`src/rtl/fl_div32.sv`:
```
// Iterative IEEE-754 single-precision divider (quotient = in0 / in1), restoring radix-2, fixed 29-cycle latency.
// Optional exception flags output enabled by defining FL_DIV_FLAGS_EN.
module fl_div32 (
   input  logic        clk,
   input  logic        rst,
   input  logic        start,
   input  logic [31:0] in0,
   input  logic [31:0] in1,
   output logic        busy,
   output logic        done,
   output logic [31:0] quotient
`ifdef FL_DIV_FLAGS_EN
   ,
   output logic [4:0]  flags
`endif
);

   typedef enum logic [2:0] {S_IDLE, S_UNPACK, S_DIVIDE, S_ROUND, S_OUT} state_t;

   // Round-to-nearest-even on q[25:0] = 24 significand bits, guard, round; result may carry to 2^24.
   function automatic logic [24:0] rne_round(input logic [25:0] q, input logic sticky);
      logic inc;
      inc = q[1] & (q[0] | sticky | q[2]);
      return {1'b0, q[25:2]} + {24'd0, inc};
   endfunction

   function automatic logic [31:0] sat_pack(input logic sign, input logic signed [9:0] e,
                                            input logic [22:0] frac);
      if (e >= 10'sd255)
         return {sign, 8'hFF, 23'd0};
      else if (e <= 10'sd0)
         return {sign, 31'd0};
      else
         return {sign, e[7:0], frac};
   endfunction

   state_t             state, state_nxt;
   logic [31:0]        a_r, b_r;
   logic               sign_r;
   logic signed [9:0]  e_r;
   logic [24:0]        rem_r;
   logic [23:0]        div_r;
   logic [25:0]        q_r;
   logic [4:0]         cnt_r;
   logic               spec_r;
   logic [31:0]        spec_res_r;
   logic [31:0]        res_r;

   logic [7:0]         ea, eb;
   logic               za, zb, ia, ib, na, nb;
   logic               inval, to_inf, to_zero;
   logic [23:0]        ma, mb;
   logic signed [9:0]  e_raw;

   assign ea      = a_r[30:23];
   assign eb      = b_r[30:23];
   assign za      = (ea == 8'h00);
   assign zb      = (eb == 8'h00);
   assign ia      = (ea == 8'hFF) && (a_r[22:0] == 23'd0);
   assign ib      = (eb == 8'hFF) && (b_r[22:0] == 23'd0);
   assign na      = (ea == 8'hFF) && (a_r[22:0] != 23'd0);
   assign nb      = (eb == 8'hFF) && (b_r[22:0] != 23'd0);
   assign inval   = na | nb | (za & zb) | (ia & ib);
   assign to_inf  = !inval & (ia | zb);
   assign to_zero = !inval & !to_inf & (za | ib);
   assign ma      = {1'b1, a_r[22:0]};
   assign mb      = {1'b1, b_r[22:0]};
   assign e_raw   = $signed({2'b00, ea}) - $signed({2'b00, eb}) + 10'sd127;

   logic               q_bit;
   logic [24:0]        rem_dif, rem_nxt;

   assign q_bit   = (rem_r >= {1'b0, div_r});
   assign rem_dif = q_bit ? rem_r - {1'b0, div_r} : rem_r;
   assign rem_nxt = rem_dif << 1;

   logic               sticky;
   logic [24:0]        sig_rnd;
   logic [22:0]        frac_rnd;
   logic signed [9:0]  e_rnd;

   assign sticky   = |rem_r;
   assign sig_rnd  = rne_round(q_r, sticky);
   assign frac_rnd = sig_rnd[24] ? sig_rnd[23:1] : sig_rnd[22:0];
   assign e_rnd    = e_r + $signed({9'd0, sig_rnd[24]});

   always_ff @(posedge clk) begin
      if (rst) state <= S_IDLE;
      else     state <= state_nxt;
   end

   always_comb begin
      state_nxt = state;
      case (state)
         S_IDLE:   if (start) state_nxt = S_UNPACK;
         S_UNPACK: state_nxt = S_DIVIDE;
         S_DIVIDE: if (cnt_r == 5'd0) state_nxt = S_ROUND;
         S_ROUND:  state_nxt = S_OUT;
         S_OUT:    state_nxt = S_IDLE;
         default:  state_nxt = S_IDLE;
      endcase
   end

   always_comb begin
      busy = (state != S_IDLE);
   end

   always_ff @(posedge clk) begin
      if (rst) begin
         a_r <= '0; b_r <= '0; sign_r <= 1'b0; e_r <= '0;
         rem_r <= '0; div_r <= '0; q_r <= '0; cnt_r <= '0;
         spec_r <= 1'b0; spec_res_r <= '0; res_r <= '0;
         quotient <= '0; done <= 1'b0;
      end else begin
         done <= (state == S_OUT);
         case (state)
            S_IDLE: if (start) begin
               a_r <= in0;
               b_r <= in1;
            end
            S_UNPACK: begin
               sign_r <= a_r[31] ^ b_r[31];
               div_r  <= mb;
               q_r    <= '0;
               cnt_r  <= 5'd25;
               // Pre-align so the quotient falls in [1,2) and q[25] is always set.
               if (ma < mb) begin
                  rem_r <= {ma, 1'b0};
                  e_r   <= e_raw - 10'sd1;
               end else begin
                  rem_r <= {1'b0, ma};
                  e_r   <= e_raw;
               end
               spec_r <= inval | to_inf | to_zero;
               if (inval)       spec_res_r <= 32'h7FC00000;
               else if (to_inf) spec_res_r <= {a_r[31] ^ b_r[31], 8'hFF, 23'd0};
               else             spec_res_r <= {a_r[31] ^ b_r[31], 31'd0};
            end
            S_DIVIDE: begin
               q_r   <= {q_r[24:0], q_bit};
               rem_r <= rem_nxt;
               cnt_r <= cnt_r - 5'd1;
            end
            S_ROUND: res_r <= spec_r ? spec_res_r : sat_pack(sign_r, e_rnd, frac_rnd);
            S_OUT:   quotient <= res_r;
            default: ;
         endcase
      end
   end

`ifdef FL_DIV_FLAGS_EN
   logic [4:0] spec_flg_r, res_flg_r;
   logic       ovf, unf, inx;

   assign ovf = (e_rnd >= 10'sd255);
   assign unf = (e_rnd <= 10'sd0);
   assign inx = q_r[1] | q_r[0] | sticky;

   always_ff @(posedge clk) begin
      if (rst) begin
         spec_flg_r <= '0;
         res_flg_r  <= '0;
         flags      <= '0;
      end else begin
         case (state)
            S_IDLE:   if (start) flags <= '0;
            S_UNPACK: spec_flg_r <= {inval, !inval & !za & !ia & zb, 3'b000};
            S_ROUND:  res_flg_r  <= spec_r ? spec_flg_r : {2'b00, ovf, unf, inx | ovf | unf};
            S_OUT:    flags <= res_flg_r;
            default:  ;
         endcase
      end
   end
`endif

endmodule

```
`config.mk`:
```
export PLATFORM = ihp-sg13g2
export DESIGN_NAME = fl_div32
export DESIGN_NICKNAME = d
export VERILOG_FILES = /design/src/rtl/fl_div32.sv
export SDC_FILE = /design/constraint.sdc
export NUM_CORES = 1
export LEC_CHECK = 0
export ABC_AREA = 1
export BUFFER_PORTS_ARGS = -buffer_cell sg13g2_buf_2
export CELL_PAD_IN_SITES_DETAIL_PLACEMENT = 1
export CELL_PAD_IN_SITES_GLOBAL_PLACEMENT = 2
export CORE_MARGIN = 20
export CORE_UTILIZATION = 43
export CTS_CLUSTER_DIAMETER = 50
export DETAILED_ROUTE_END_ITERATION = 10
export PLACE_DENSITY_LB_ADDON = 0.2
export SLEW_MARGIN = 20
export SYNTH_ARGS = -nofsm -noshare
export SYNTH_HDL_FRONTEND = slang
export SYNTH_SLANG_ARGS = --single-unit
```
`constraint.sdc`:
```
create_clock -name clk -period 9.1 [get_ports clk]
set_clock_uncertainty 0.05 [all_clocks]
set_input_delay 0.455 -clock clk [delete_from_list [all_inputs] [get_ports clk]]
set_output_delay 0.455 -clock clk [all_outputs]
set_load 0.02 [all_outputs]
```
# Word-level counts from Yosys, hierarchy flattened
# Cells that the tools add are included.
word_totals:
  inputBits: 67
  regBits: 256
  output_inout_bits: 34
classes:
  eq_ne: 8
  n_lt_le_gt_ge: 4
  bitwise_logic: 16
  n_mux: 15
  n_reduce_logical: 19
  addsub: 7
op_table:
  columns: ["operator", "count"]
  rows:
  - ["31-bit 2-to-1 mux", 3]
  - ["32-bit 2-to-1 mux", 2]
  - ["26-bit one-hot mux with 2 select lines", 1]
  - ["25-bit one-hot mux with 2 select lines", 1]
  - ["23-bit logical NOT", 2]
  - ["23-bit nonzero test", 2]
  - ["24-bit by 1-bit adder with 25-bit output", 1]
  - ["25-bit by 24-bit >= comparator with 1-bit output", 1]
  - ["25-bit 2-to-1 mux", 1]
  - ["25-bit OR reduction", 1]
  - ["24-bit less-than comparator", 1]
  - ["24-bit 2-to-1 mux", 1]
  - ["24-bit subtractor", 1]
  - ["23-bit 2-to-1 mux", 1]
  - ["8-bit equality test (second input constant)", 2]
  - ["8-bit logical NOT", 2]
  - ["3-bit one-hot mux with 4 select lines", 1]
  - ["10-bit by 2-bit adder with 10-bit output", 1]
  - ["9-bit by 8-bit adder with 10-bit output (second input constant)", 1]
  - ["10-bit by 9-bit >= comparator with 1-bit output (second input constant)", 1]
  - ["10-bit by 1-bit <= comparator with 1-bit output (second input constant)", 1]
  - ["10-bit 2-to-1 mux", 1]
  - ["5-bit one-hot mux with 2 select lines", 1]
  - ["10-bit by 2-bit subtractor with 10-bit output (second input constant)", 1]
  - ["17 further kinds", 38]

# Depth between registers and ports, before layout
# Gate-level depths: netlist (run 1).
depth:
  ltp_word: 11
  mapped_depth: 31
  ltp_nobuf: 29

# Least setup slack after synthesis (run 1)
# Ideal clock, no wire load.
synth_path:
  kind: "register to register"
  from: "register rem_r[12]"
  to: "register res_r[15]"
  setup_slack_ps: 6182
  arrival_time_ps: 2740
  required_ps: 8922
  stages_incl_launch_ff: 30
  setup_ps: 128
  period_less_slack_ps: 2918
  cell_sequence: "dfrbpq_1 buf_16 inv_8 nand4_1 nor2_2 nand2_2 nor2_2 nor2b_2 nand2_2 nor2b_2 nand3_1 nor2b_2 nand2_2 nor2b_2 nand3_1 nor3_2 nand4_1 nor2_2 nand2_2 nor2_2 nand3_1 buf_4 nor3_2 nand4_1 xor2_1 nand2_2 nor2_2 buf_8 nand3_1 a21oi_2"
synth_via:
  elab_chain_len: 10
  word_cells_on_any_way: 12
synth_lines:
  columns: ["element", "line_no", "text"]
  rows:
  - ["start: declaration", "41", "logic [24:0] rem_r;"]
  - ["start signal: assignment", "128", "rem_r <= {ma, 1'b0};"]
  - ["start signal: assignment", "131", "rem_r <= {1'b0, ma};"]
  - ["start signal: assignment", "141", "rem_r <= rem_nxt;"]
  - ["25-bit OR reduction *", "82", "assign sticky = |rem_r;"]
  - ["1-bit bitwise OR * (2 in series)", "23", "inc = q[1] & (q[0] | sticky | q[2]);"]
  - ["1-bit bitwise AND *", "23", null]
  - ["24-bit by 1-bit adder with 25-bit output *", "24", "return {1'b0, q[25:2]} + {24'd0, inc};"]
  - ["10-bit by 2-bit adder with 10-bit output", "85", "assign e_rnd = e_r + $signed({9'd0, sig_rnd[24]});"]
  - ["10-bit by 1-bit <= comparator with 1-bit output", "31", "else if (e <= 10'sd0)"]
  - ["31-bit 2-to-1 mux", "31", null]
  - ["31-bit 2-to-1 mux *", "29", "if (e >= 10'sd255)"]
  - ["32-bit 2-to-1 mux *", "144", "S_ROUND: res_r <= spec_r ? spec_res_r : sat_pack(sign_r, e_rnd, frac_rnd);"]
  - ["end signal: assignment", "144", null]
  - ["end: declaration", "47", "logic [31:0] res_r;"]
# Every way passes the cells marked *; elsewhere a longest branch is shown, timed or not.
# A chain may end at the register's enable or synchronous reset.

# Final worst setup path (run 1)
layout_path:
  from: "register rem_r[12]"
  to: "register res_r[11]"
# Same word-level chain as after synthesis.

==> results of run 1 <==
==> sequential cells by signal (all words and copies together) (netlist names) <==
name / cells
cnt_r: 5
div_r: 24
sign_r: 1
b_r: 32
done: 1
rem_r: 25
e_r: 10
res_r: 32
quotient: 32
state: 3
a_r: 32
spec_res_r: 3
q_r: 26
spec_r: 1
==> cell families (layout without fill, tap and decap cells) <==
family / after synthesis / after routing / synth area share
XOR/XNOR: 67 / 67 / 0.0423
buffers and inverters: 278 / 476 / 0.0845
AO/OA/AOI/OAI: 543 / 543 / 0.226
AND/OR/NAND/NOR: 448 / 448 / 0.164
flip-flops: 227 / 227 / 0.483
other: 1 / 227 / 0.000315
==> power groups by stage <==
stage	registers [mW]	logic (mW)	clock network [mW]
global route	1.60	0.933	1.18
global placement	1.60	0.803	0
finish	1.59	0.821	1.13
detailed placement	1.60	0.816	0
floorplan	1.57	0.621	0
CTS	1.59	0.824	1.14
==> area by class of cell <==
type | instances | area [um2] | area share
clock buffer | 55 | 2210 | 0.0794
sequential | 227 | 11100 | 0.399
inverter | 177 | 985 | 0.0354
clock inverter | 19 | 131 | 0.00469
tie | 227 | 1650 | 0.0592
multi-input combinational | 1058 | 9940 | 0.357
timing repair buffer | 225 | 1810 | 0.0652
==> critical path, delay by kind of cell (launching register included) <==
kind                   cells  cell delay (ns)
AND/OR/NAND/NOR           23             2.60
buffers and inverters      4             0.55
flip-flops                 1             0.30
XOR/XNOR                   1             0.15
AO/OA/AOI/OAI              1             0.07
==> through the flow <==
step	hold slack (ns)	total power, mW
after floorplan	0.202	2.20
after global placement	0.219	2.40
after detailed placement	0.230	2.42
after CTS	0.236	3.56
after global routing	0.252	3.72
final	0.236	3.54
==> synth_stat cells (all sizes together), types with 2 or more instances <==
cell and number:
dfrbpq 227, nand3b 2, o21ai 212, a22oi 54, and2 7, nor3 16
nand2 159, a221oi 3, a21oi 273, inv 177, buf 100, xnor2 42
and3 2, nor2 109, nor4 21, nor2b 31, xor2 25, nand2b 23
nand3 66, nand4 12
==> cells in the final DEF (no fill, tap or decap), types with 54 or more instances in the layout <==
cell / n
a21oi_1: 245
a22oi_1: 54
buf_1: 125
buf_2: 100
dfrbpq_1: 227
inv_1: 181
nand2_1: 153
nand3_1: 66
nor2_1: 101
o21ai_1: 212
tiehi: 227
==> per-layer routing <==
| layer | up-vias | part of all wire | global-route usage |
|---|---|---|---|
| Metal1 | 6052 | - | - |
| Metal2 | 4899 | 0.48 | 0.189 |
| Metal3 | 35 | 0.52 | 0.169 |
| Metal4 | 0 | 0.0028 | 0 |
| Metal5 | - | 0 | 0 |
==> worst paths after layout <==
check	slack, ns	to	start
worst max register to register	5.26	res_r[11]	rem_r[12]
worst max-delay path	5.26	res_r[11]	rem_r[12]
worst min-delay path	0.24	quotient[15]	quotient[15]
worst min register to register	0.24	quotient[15]	quotient[15]
==> results.json, run 1 <==
{
  "final_cell_count_no_fill": 1988,
  "core-area_um2": 52400,
  "finalWorstSetupSlack_ns": 5.26,
  "die_h_um": 271,
  "drc": 0,
  "vias_per_cell": 5.53,
  "initial_core_util": 0.439,
  "crit_type": "reg2reg",
  "arrival_ns": 3.97,
  "antenna_cells": 0,
  "drv_fanout": 0,
  "synth_cells": 1564,
  "metal3_length_mm": 25.9,
  "cts.htree.levels": 3,
  "critPathSlowestCell": "dfrbpq_1",
  "nets": 2031,
  "grt_overflow": 0,
  "internal-power_mw": 2.58,
  "cts_buffer_depth": 3,
  "switching_share": 0.271,
  "cp-end-kind": "flip-flop",
  "yosysTopAreaCell": "dfrbpq_1",
  "clock_power_share": 0.319,
  "first_iter_violations": 366,
  "vias": 11000,
  "fmax_mhz": 260,
  "yosysSeqAreaShare": 0.483,
  "ys_types": 36,
  "ant_nets": 0,
  "numCtsBuffers": 48,
  "cts_setup_buffers": 0,
  "post-place-ws_ns": 5.28,
  "wl_metal2_mm": 23.7,
  "final_area_um2": 27800,
  "rsz0062_at_grt": "no",
  "setup_viol": 0,
  "syn_avg_cell_area_um2": 14.7,
  "grt_usage": 0.0893,
  "ios": 101,
  "status": "finished, final reports clean",
  "clockRootBuffer": "buf_8",
  "grt_max_degree": 9,
  "synth.area.top_cells": "dfrbpq_1, a21oi_1, o21ai_1, nand2_1, inv_1",
  "tightestPinTransition_ns": 0.607,
  "ys_warn_count": 1,
  "p_sw_mw": 0.961,
  "grt_pass1_wl_mm": 78.2,
  "cts_hold_repair.buffers": 0,
  "first_pass_iters": 4,
  "synth_area_um2": 23000,
  "synth_top_area_frac": 0.483,
  "hold_path_class": "reg2reg",
  "die_width_um": 271,
  "p_per_area_nw_per_um2": 127,
  "placed_area_um2": 25500,
  "cts-resized-gates": 0,
  "synth-main-ff-cell": "dfrbpq_1",
  "ir_drop_mv": 3.74,
  "layout-drive-gt1-share": 0.114,
  "fillCellCount": 3662,
  "area_growth_pct": 21.0,
  "grt_pass1_vias": 12200,
  "critPathLaunchType": "flip-flop",
  "rows": 60,
  "drv_cap": 0,
  "die_area_um2": 73600,
  "synth_seq_cells": 227,
  "tns_ns": 0,
  "min_period_ns": 3.84,
  "reg2reg_depth": 29,
  "slowest_delay_ns": 0.30,
  "path_max_fanout": 8,
  "cts.sinks": 227,
  "wirelength_mm": 49.7,
  "tritoncts": "built",
  "numPortBuffers": 100,
  "leakage_nw": 1480,
  "clk_latency_ns": 0.31,
  "relSlewSlack": 0.758,
  "cp_data_required_time_ns": 9.23,
  "pwr-share-seq": 0.449,
  "period_share": 0.422,
  "nWellTaps": 0,
  "clk_pin_slew_ns": 0.02,
  "postLayoutCoreUtil": 0.532,
  "post-place-cells": 1914,
  "slew_viol_final": 0,
  "comb_power_share": 0.232,
  "routedWlPerCell_um": 25.0,
  "globalplace.congestion": 0.513,
  "hpwl_mm": 40.0,
  "antenna_found_initial": 0,
  "wl_metal4_um": 140,
  "hold_viol_final": 0,
  "hold_depth": 2
}
Note: power is estimated with default switching activity, not from simulation.
==> run 2, diff against run 1 <==
--- a/config.mk
+++ b/config.mk
@@ -5,12 +5,12 @@
 export SDC_FILE = /design/constraint.sdc
 export NUM_CORES = 1
 export LEC_CHECK = 0
-export ABC_AREA = 1
+export ABC_AREA = 0
 export BUFFER_PORTS_ARGS = -buffer_cell sg13g2_buf_2
 export CELL_PAD_IN_SITES_DETAIL_PLACEMENT = 1
 export CELL_PAD_IN_SITES_GLOBAL_PLACEMENT = 2
 export CORE_MARGIN = 20
-export CORE_UTILIZATION = 43
+export CORE_UTILIZATION = 36
 export CTS_CLUSTER_DIAMETER = 50
 export DETAILED_ROUTE_END_ITERATION = 10
 export PLACE_DENSITY_LB_ADDON = 0.2
==> constraint.sdc (replaced) <==
create_clock -name clk -period 3.5 [get_ports clk]
set_clock_uncertainty 0.05 [all_clocks]
set_input_delay 0.175 -clock clk [delete_from_list [all_inputs] [get_ports clk]]
set_output_delay 0.175 -clock clk [all_outputs]
set_load 0.02 [all_outputs]
==> run 2 against run 1 <==
Design area rose by 7.8%; synthesized cell count is 4.6% higher; sequential power grew 140%; register-to-register slack worse by 5.0 ns; first-iteration DRC count up 25%; clock power rose to 3.0 times the previous value; utilization fell by 7.3 points; via count is 6.5% higher; critical endpoint is now rem_r[2]; non-clock buffer count up 57; highest routed layer is now Metal5; critical path depth is 12 lower; fmax increased by 19%.
==> results.json, run 2 <==
{
  "status": "finished, final reports clean",
  "hold_start": "start",
  "wirelength_mm": 55.2,
  "layout-drive-gt1-share": 0.0921,
  "min_period_ns": 3.23,
  "cts_buffer_depth": 3,
  "drv_fanout": 0,
  "clk_pin_slew_ns": 0.03,
  "initial_core_util": 0.368,
  "comb_power_share": 0.131,
  "first_pass_iters": 4,
  "setup_viol": 0,
  "p_per_area_nw_per_um2": 277,
  "clock_power_share": 0.411,
  "hpwl_mm": 42.9,
  "p_sw_mw": 1.80,
  "switching_share": 0.216,
  "synth_cells": 1636,
  "nets": 2128,
  "cp_data_required_time_ns": 3.64,
  "hold_path_class": "in2reg",
  "cts.sinks": 227,
  "rows": 67,
  "tns_ns": 0,
  "drv_cap": 0,
  "synth-main-ff-cell": "dfrbpq_1",
  "cts.htree.levels": 3,
  "cp-end-kind": "flip-flop",
  "grt_overflow": 0,
  "layout_common_cells": "nand2_1, dfrbpq_1, tiehi",
  "hold_depth": 4,
  "ff2ff_setup_slack_ns": 0.27,
  "ant_nets": 0,
  "path_max_fanout": 7,
  "yosysSeqAreaShare": 0.463,
  "ir_drop_mv": 6.88,
  "arrival_ns": 3.37,
  "reg2reg_to": "rem_r[2]",
  "globalplace.congestion": 0.504,
  "final_area_um2": 30000,
  "internal-power_mw": 6.53,
  "pwr-share-seq": 0.458,
  "vias": 11700,
  "numCtsBuffers": 54,
  "antenna_cells": 0,
  "area_growth_pct": 24.9,
  "routedWlPerCell_um": 26.3,
  "grt_usage": 0.0806,
  "synth_commonest_cells": "nand2_1, dfrbpq_1, a21oi_1",
  "crit_type": "reg2reg",
  "die_area_um2": 89100,
  "grt_pass1_wl_mm": 86.2,
  "vias_per_cell": 5.58,
  "synth_seq_cells": 227,
  "period_share": 0.922,
  "grt_pass1_vias": 12900,
  "min_to": "state[0]",
  "die_h_um": 298,
  "whs_ns": 0.151,
  "ys_types": 38,
  "clk_latency_ns": 0.33,
  "core-area_um2": 65400,
  "nWellTaps": 0,
  "synth.most_common_cell": "nand2_1",
  "placed_area_um2": 26100,
  "postLayoutCoreUtil": 0.459,
  "critPathLaunchType": "flip-flop",
  "clockRootBuffer": "buf_8",
  "yosysTopAreaCell": "dfrbpq_1",
  "r2r-start": "rem_r[3]",
  "reg2reg_depth": 17,
  "synth_area_um2": 24000,
  "first_iter_violations": 459,
  "relSlewSlack": 0.794,
  "fmax_mhz": 310,
  "synth.area.top_cells": "dfrbpq_1, nand2_1, a21oi_1, xnor2_1, o21ai_1",
  "antenna_found_initial": 0,
  "ys_warn_count": 1,
  "leakage_nw": 2180,
  "grt_max_degree": 9,
  "ios": 101,
  "mostFrequentLayoutCell": "nand2_1",
  "crit_start": "rem_r[3]",
  "tritoncts": "built",
  "slew_viol_final": 0,
  "hold_viol_final": 0,
  "drc": 0,
  "numPortBuffers": 100,
  "synth_top_area_frac": 0.463,
  "syn_avg_cell_area_um2": 14.7,
  "die_width_um": 298,
  "cts-resized-gates": 0,
  "tightestPinTransition_ns": 0.516
}
-- run 2: cell count changes in the layout (fill, tap and decap cells not counted), sizes merged, moves of 24 or more --
cell / previous run / this run
nor3: 16 / 40
xnor2: 42 / 69
dlygate4sd3: 0 / 65
a21oi: 273 / 206
inv: 196 / 87
o21ai: 212 / 100
nand3: 66 / 38
nand2: 159 / 345
-- run 2: repair_timing --
item,4_1_cts,5_1_grt
hold endpoints to repair,66,0
hold buffers,65,0
setup buffers,0,5
setup endpoints to repair,0,45
-- run 2: kinds of logic after synthesis --
kind of cell	count (synthesis)	synth area share
compound gates	380	0.154
xor+xnor	101	0.0610
buf+inv	199	0.0673
flops	227	0.463
mux	15	0.0113
other cells	1	0.000302
simple gates	713	0.244
-- run 2: area by class of cell --
| type | count | area [um2] |
|---|---|---|
| clock inverter | 27 | 194 |
| multi-input combinational | 1209 | 11300 |
| timing repair buffer | 282 | 2840 |
| sequential | 227 | 11100 |
| tie | 227 | 1650 |
| inverter | 60 | 327 |
| clock buffer | 64 | 2600 |
| fill | 4573 | 35400 |
-- run 2: how the worst max path moves through the flow --
| stage | slack, ns | cells past startpoint | endpoint |
|---|---|---|---|
| final | 0.27 | 17 | rem_r[2] |
| after global routing | -0.005 | 16 | res_r[6] |
| after CTS | 0.04 | 16 | res_r[6] |
| after detailed placement | 0.07 | 16 | res_r[6] |
| after global placement | 0.27 | 16 | res_r[10] |
| after floorplan | 0.89 | 20 | res_r[14] |
-- run 2: routing by layer --
| metal | share of wire | wire, um | global-route usage |
|---|---|---|---|
| Metal3 | 0.47 | 26100 | 0.139 |
| Metal2 | 0.52 | 28700 | 0.189 |
| Metal4 | 0.0070 | 388 | 0 |
| Metal5 | 0.000036 | 2 | 0 |
-- run 2: worst max-delay path: stages, from the launching register on --
cell and delay (ns):
dfrbpq_1 0.26, nor2b_1 0.17, a221oi_1 0.09, a221oi_1 0.32, a21oi_2 0.17, o21ai_1 0.17
a21o_2 0.14, nand4_1 0.13, nand4_1 0.16, a221oi_1 0.12, a221oi_1 0.31, a221oi_1 0.19
buf_1 0.17, buf_1 0.18, a221oi_1 0.19, xor2_1 0.14, a21oi_1 0.08, nor2_1 0.06
-- run 2: power by group through the flow --
stage	Combinational [mW]	Clock (mW)	Sequential [mW]
6_report	1.09	3.42	3.81
5_1_grt	1.23	3.56	3.83
4_1_cts	1.09	3.45	3.82
3_5_place_dp	1.05	0	3.85
3_3_place_gp	1.03	0	3.84
2_1_floorplan	0.826	0	3.77
-- run 2: metrics by stage --
step / setup WS (ns) / power [mW] / std cells
finish: 0.273 / 8.33 / 2096
global placement: 0.268 / 4.87 / 1935
global route: -0.00452 / 8.63 / 2096
CTS: 0.0420 / 8.36 / 2091
detailed placement: 0.0695 / 4.89 / 1935
floorplan: 0.887 / 4.59 / 1862
==> run 3, diff against run 2 <==
--- a/config.mk
+++ b/config.mk
@@ -10,7 +10,8 @@
 export CELL_PAD_IN_SITES_DETAIL_PLACEMENT = 1
 export CELL_PAD_IN_SITES_GLOBAL_PLACEMENT = 2
 export CORE_MARGIN = 20
-export CORE_UTILIZATION = 36
+export CORE_UTILIZATION = 37
+export CTS_BUF_LIST = sg13g2_buf_8
 export CTS_CLUSTER_DIAMETER = 50
 export DETAILED_ROUTE_END_ITERATION = 10
 export PLACE_DENSITY_LB_ADDON = 0.2
==> run 3 against run 2 <==
Fmax rose by 1.5%; sequential share of layout area rose by 1.3 points; setup slack improved by 0.048 ns; clock-buffer cell count rose by 2; register-to-register slack improved by 0.05 ns; clock power fell by 32%; critical path depth fell by 1; utilization fell by 0.18 points; sequential power barely moved; cell count rose by 0.14%; global-route usage rose by 0.056 points; critical path type unchanged.
==> results.json, run 3 (synthesis gave the netlist of run 2 again) <==
{
  "hold_depth": 3,
  "drv_cap": 0,
  "nWellTaps": 0,
  "numPortBuffers": 100,
  "r2r-start": "rem_r[4]",
  "grt_max_degree": 9,
  "nets": 2133,
  "reg2reg_to": "rem_r[17]",
  "slew_viol_final": 0,
  "clockRootBuffer": "buf_8",
  "ir_drop_mv": 5.11,
  "final_cell_count_no_fill": 2099,
  "hold_start": "in0[0]",
  "clk_latency_ns": 0.30,
  "grt_pass1_wl_mm": 83.9,
  "crit_start": "rem_r[4]",
  "grt_overflow": 0,
  "status": "finished, final reports clean",
  "mostFrequentLayoutCell": "nand2_1",
  "tritoncts": "built",
  "crit_type": "reg2reg",
  "layout-drive-gt1-share": 0.0953,
  "routedWlPerCell_um": 25.6,
  "relSlewSlack": 0.789,
  "ff2ff_setup_slack_ns": 0.32,
  "numCtsBuffers": 55,
  "clk_pin_slew_ns": 0.03,
  "drc": 0,
  "p_total_mw": 7.23,
  "cp-end-kind": "flip-flop",
  "first_iter_violations": 463,
  "rsz0062_at_grt": "yes",
  "post-place-cells": 1941,
  "die_area_um2": 87000,
  "first_pass_iters": 4,
  "min_to": "a_r[0]",
  "grt_usage": 0.0811,
  "drv_fanout": 0,
  "area_growth_pct": 20.7,
  "path_max_fanout": 8,
  "whs_ns": 0.0246,
  "min_period_ns": 3.18,
  "hold_path_class": "in2reg",
  "ios": 101,
  "antenna_found_initial": 0,
  "globalplace.congestion": 0.507,
  "layout_common_cells": "nand2_1, dfrbpq_1, tiehi",
  "core-area_um2": 63500,
  "vias_per_cell": 5.55,
  "wirelength_mm": 53.6,
  "cts_buffer_depth": 3,
  "cp_data_required_time_ns": 3.60,
  "rows": 66,
  "setup_viol": 0,
  "cts.htree.levels": 3,
  "leakage_nw": 2100,
  "arrival_ns": 3.28,
  "reg2reg_depth": 16,
  "fmax_mhz": 315,
  "ant_nets": 0,
  "fillCellCount": 4483,
  "register_area_um2": 11100,
  "die_h_um": 295,
  "critPathLaunchType": "flip-flop",
  "die_width_um": 295,
  "cts-resized-gates": 0,
  "hpwl_mm": 42.0,
  "multiInputGateArea_um2": 11300,
  "p_per_area_nw_per_um2": 249,
  "tightestPinTransition_ns": 0.528,
  "vias": 11600,
  "cts.sinks": 227,
  "initial_core_util": 0.379,
  "period_share": 0.908,
  "hold_viol_final": 0,
  "antenna_cells": 0,
  "grt_pass1_vias": 12700
}
run 3: worst max-delay path by stage:
stage | to | slack [ns] | cells past startpoint
finish | rem_r[17] | 0.32 | 16
global route | rem_r[22] | -0.01 | 17
CTS | res_r[8] | 0.11 | 16
detailed placement | res_r[8] | 0.14 | 16
global placement | res_r[5] | 0.27 | 16
floorplan | res_r[14] | 0.89 | 20
run 3: cell type report:
cell class / instances / share of cell area
clock buffers: 66 / 0.0536
clock inverters: 24 / 0.00838
inverters: 60 / 0.0113
multi-input cells: 1209 / 0.389
flip-flops and latches: 227 / 0.383
tie cells: 227 / 0.0568
repair buffers: 286 / 0.0977
run 3: where the power goes:
group | total (mW) | switching (mW) | internal, mW
clock network | 2.34 | 0.896 | 1.44
logic | 1.08 | 0.648 | 0.436
registers | 3.81 | 0.120 | 3.69
run 3: metrics by stage:
| stage | cell area (um2) | setup TNS [ns] | setup slack [ns] | util |
|---|---|---|---|---|
| final | 29000 | 0 | 0.322 | 0.457 |
| after global routing | 29000 | -0.0141 | -0.0141 | 0.457 |
| after CTS | 29000 | 0 | 0.111 | 0.457 |
| after detailed placement | 26200 | 0 | 0.142 | 0.412 |
| after global placement | 26200 | 0 | 0.275 | 0.412 |
| after floorplan | 25700 | 0 | 0.887 | - |
run 3: timing repair:
action / in CTS / in global routing
endpoints found under the setup margin: 0 / 40
endpoints found under the hold margin: 63 / 0
setup buffers: 0 / 5
hold buffers: 63 / 0
run 3: critical path, stage by stage, from the launching register on:
cell	delay, ns
dfrbpq_1	0.22
nand2b_1	0.13
a221oi_1	0.17
a221oi_1	0.11
buf_2	0.13
o21ai_1	0.14
o21ai_1	0.08
a21o_2	0.18
nand3_1	0.06
nand4_1	0.18
a221oi_1	0.34
a221oi_1	0.24
a221oi_1	0.28
a22oi_1	0.22
buf_1	0.23
and4_1	0.14
nor4_1	0.12
run 3: layer usage:
layer	vias to the layer above	wire length, um	global-route usage
Metal4	0	294	0
Metal3	80	25600	0.142
Metal2	5234	27800	0.187
Metal5	-	0	0
Metal1	6334	-	-
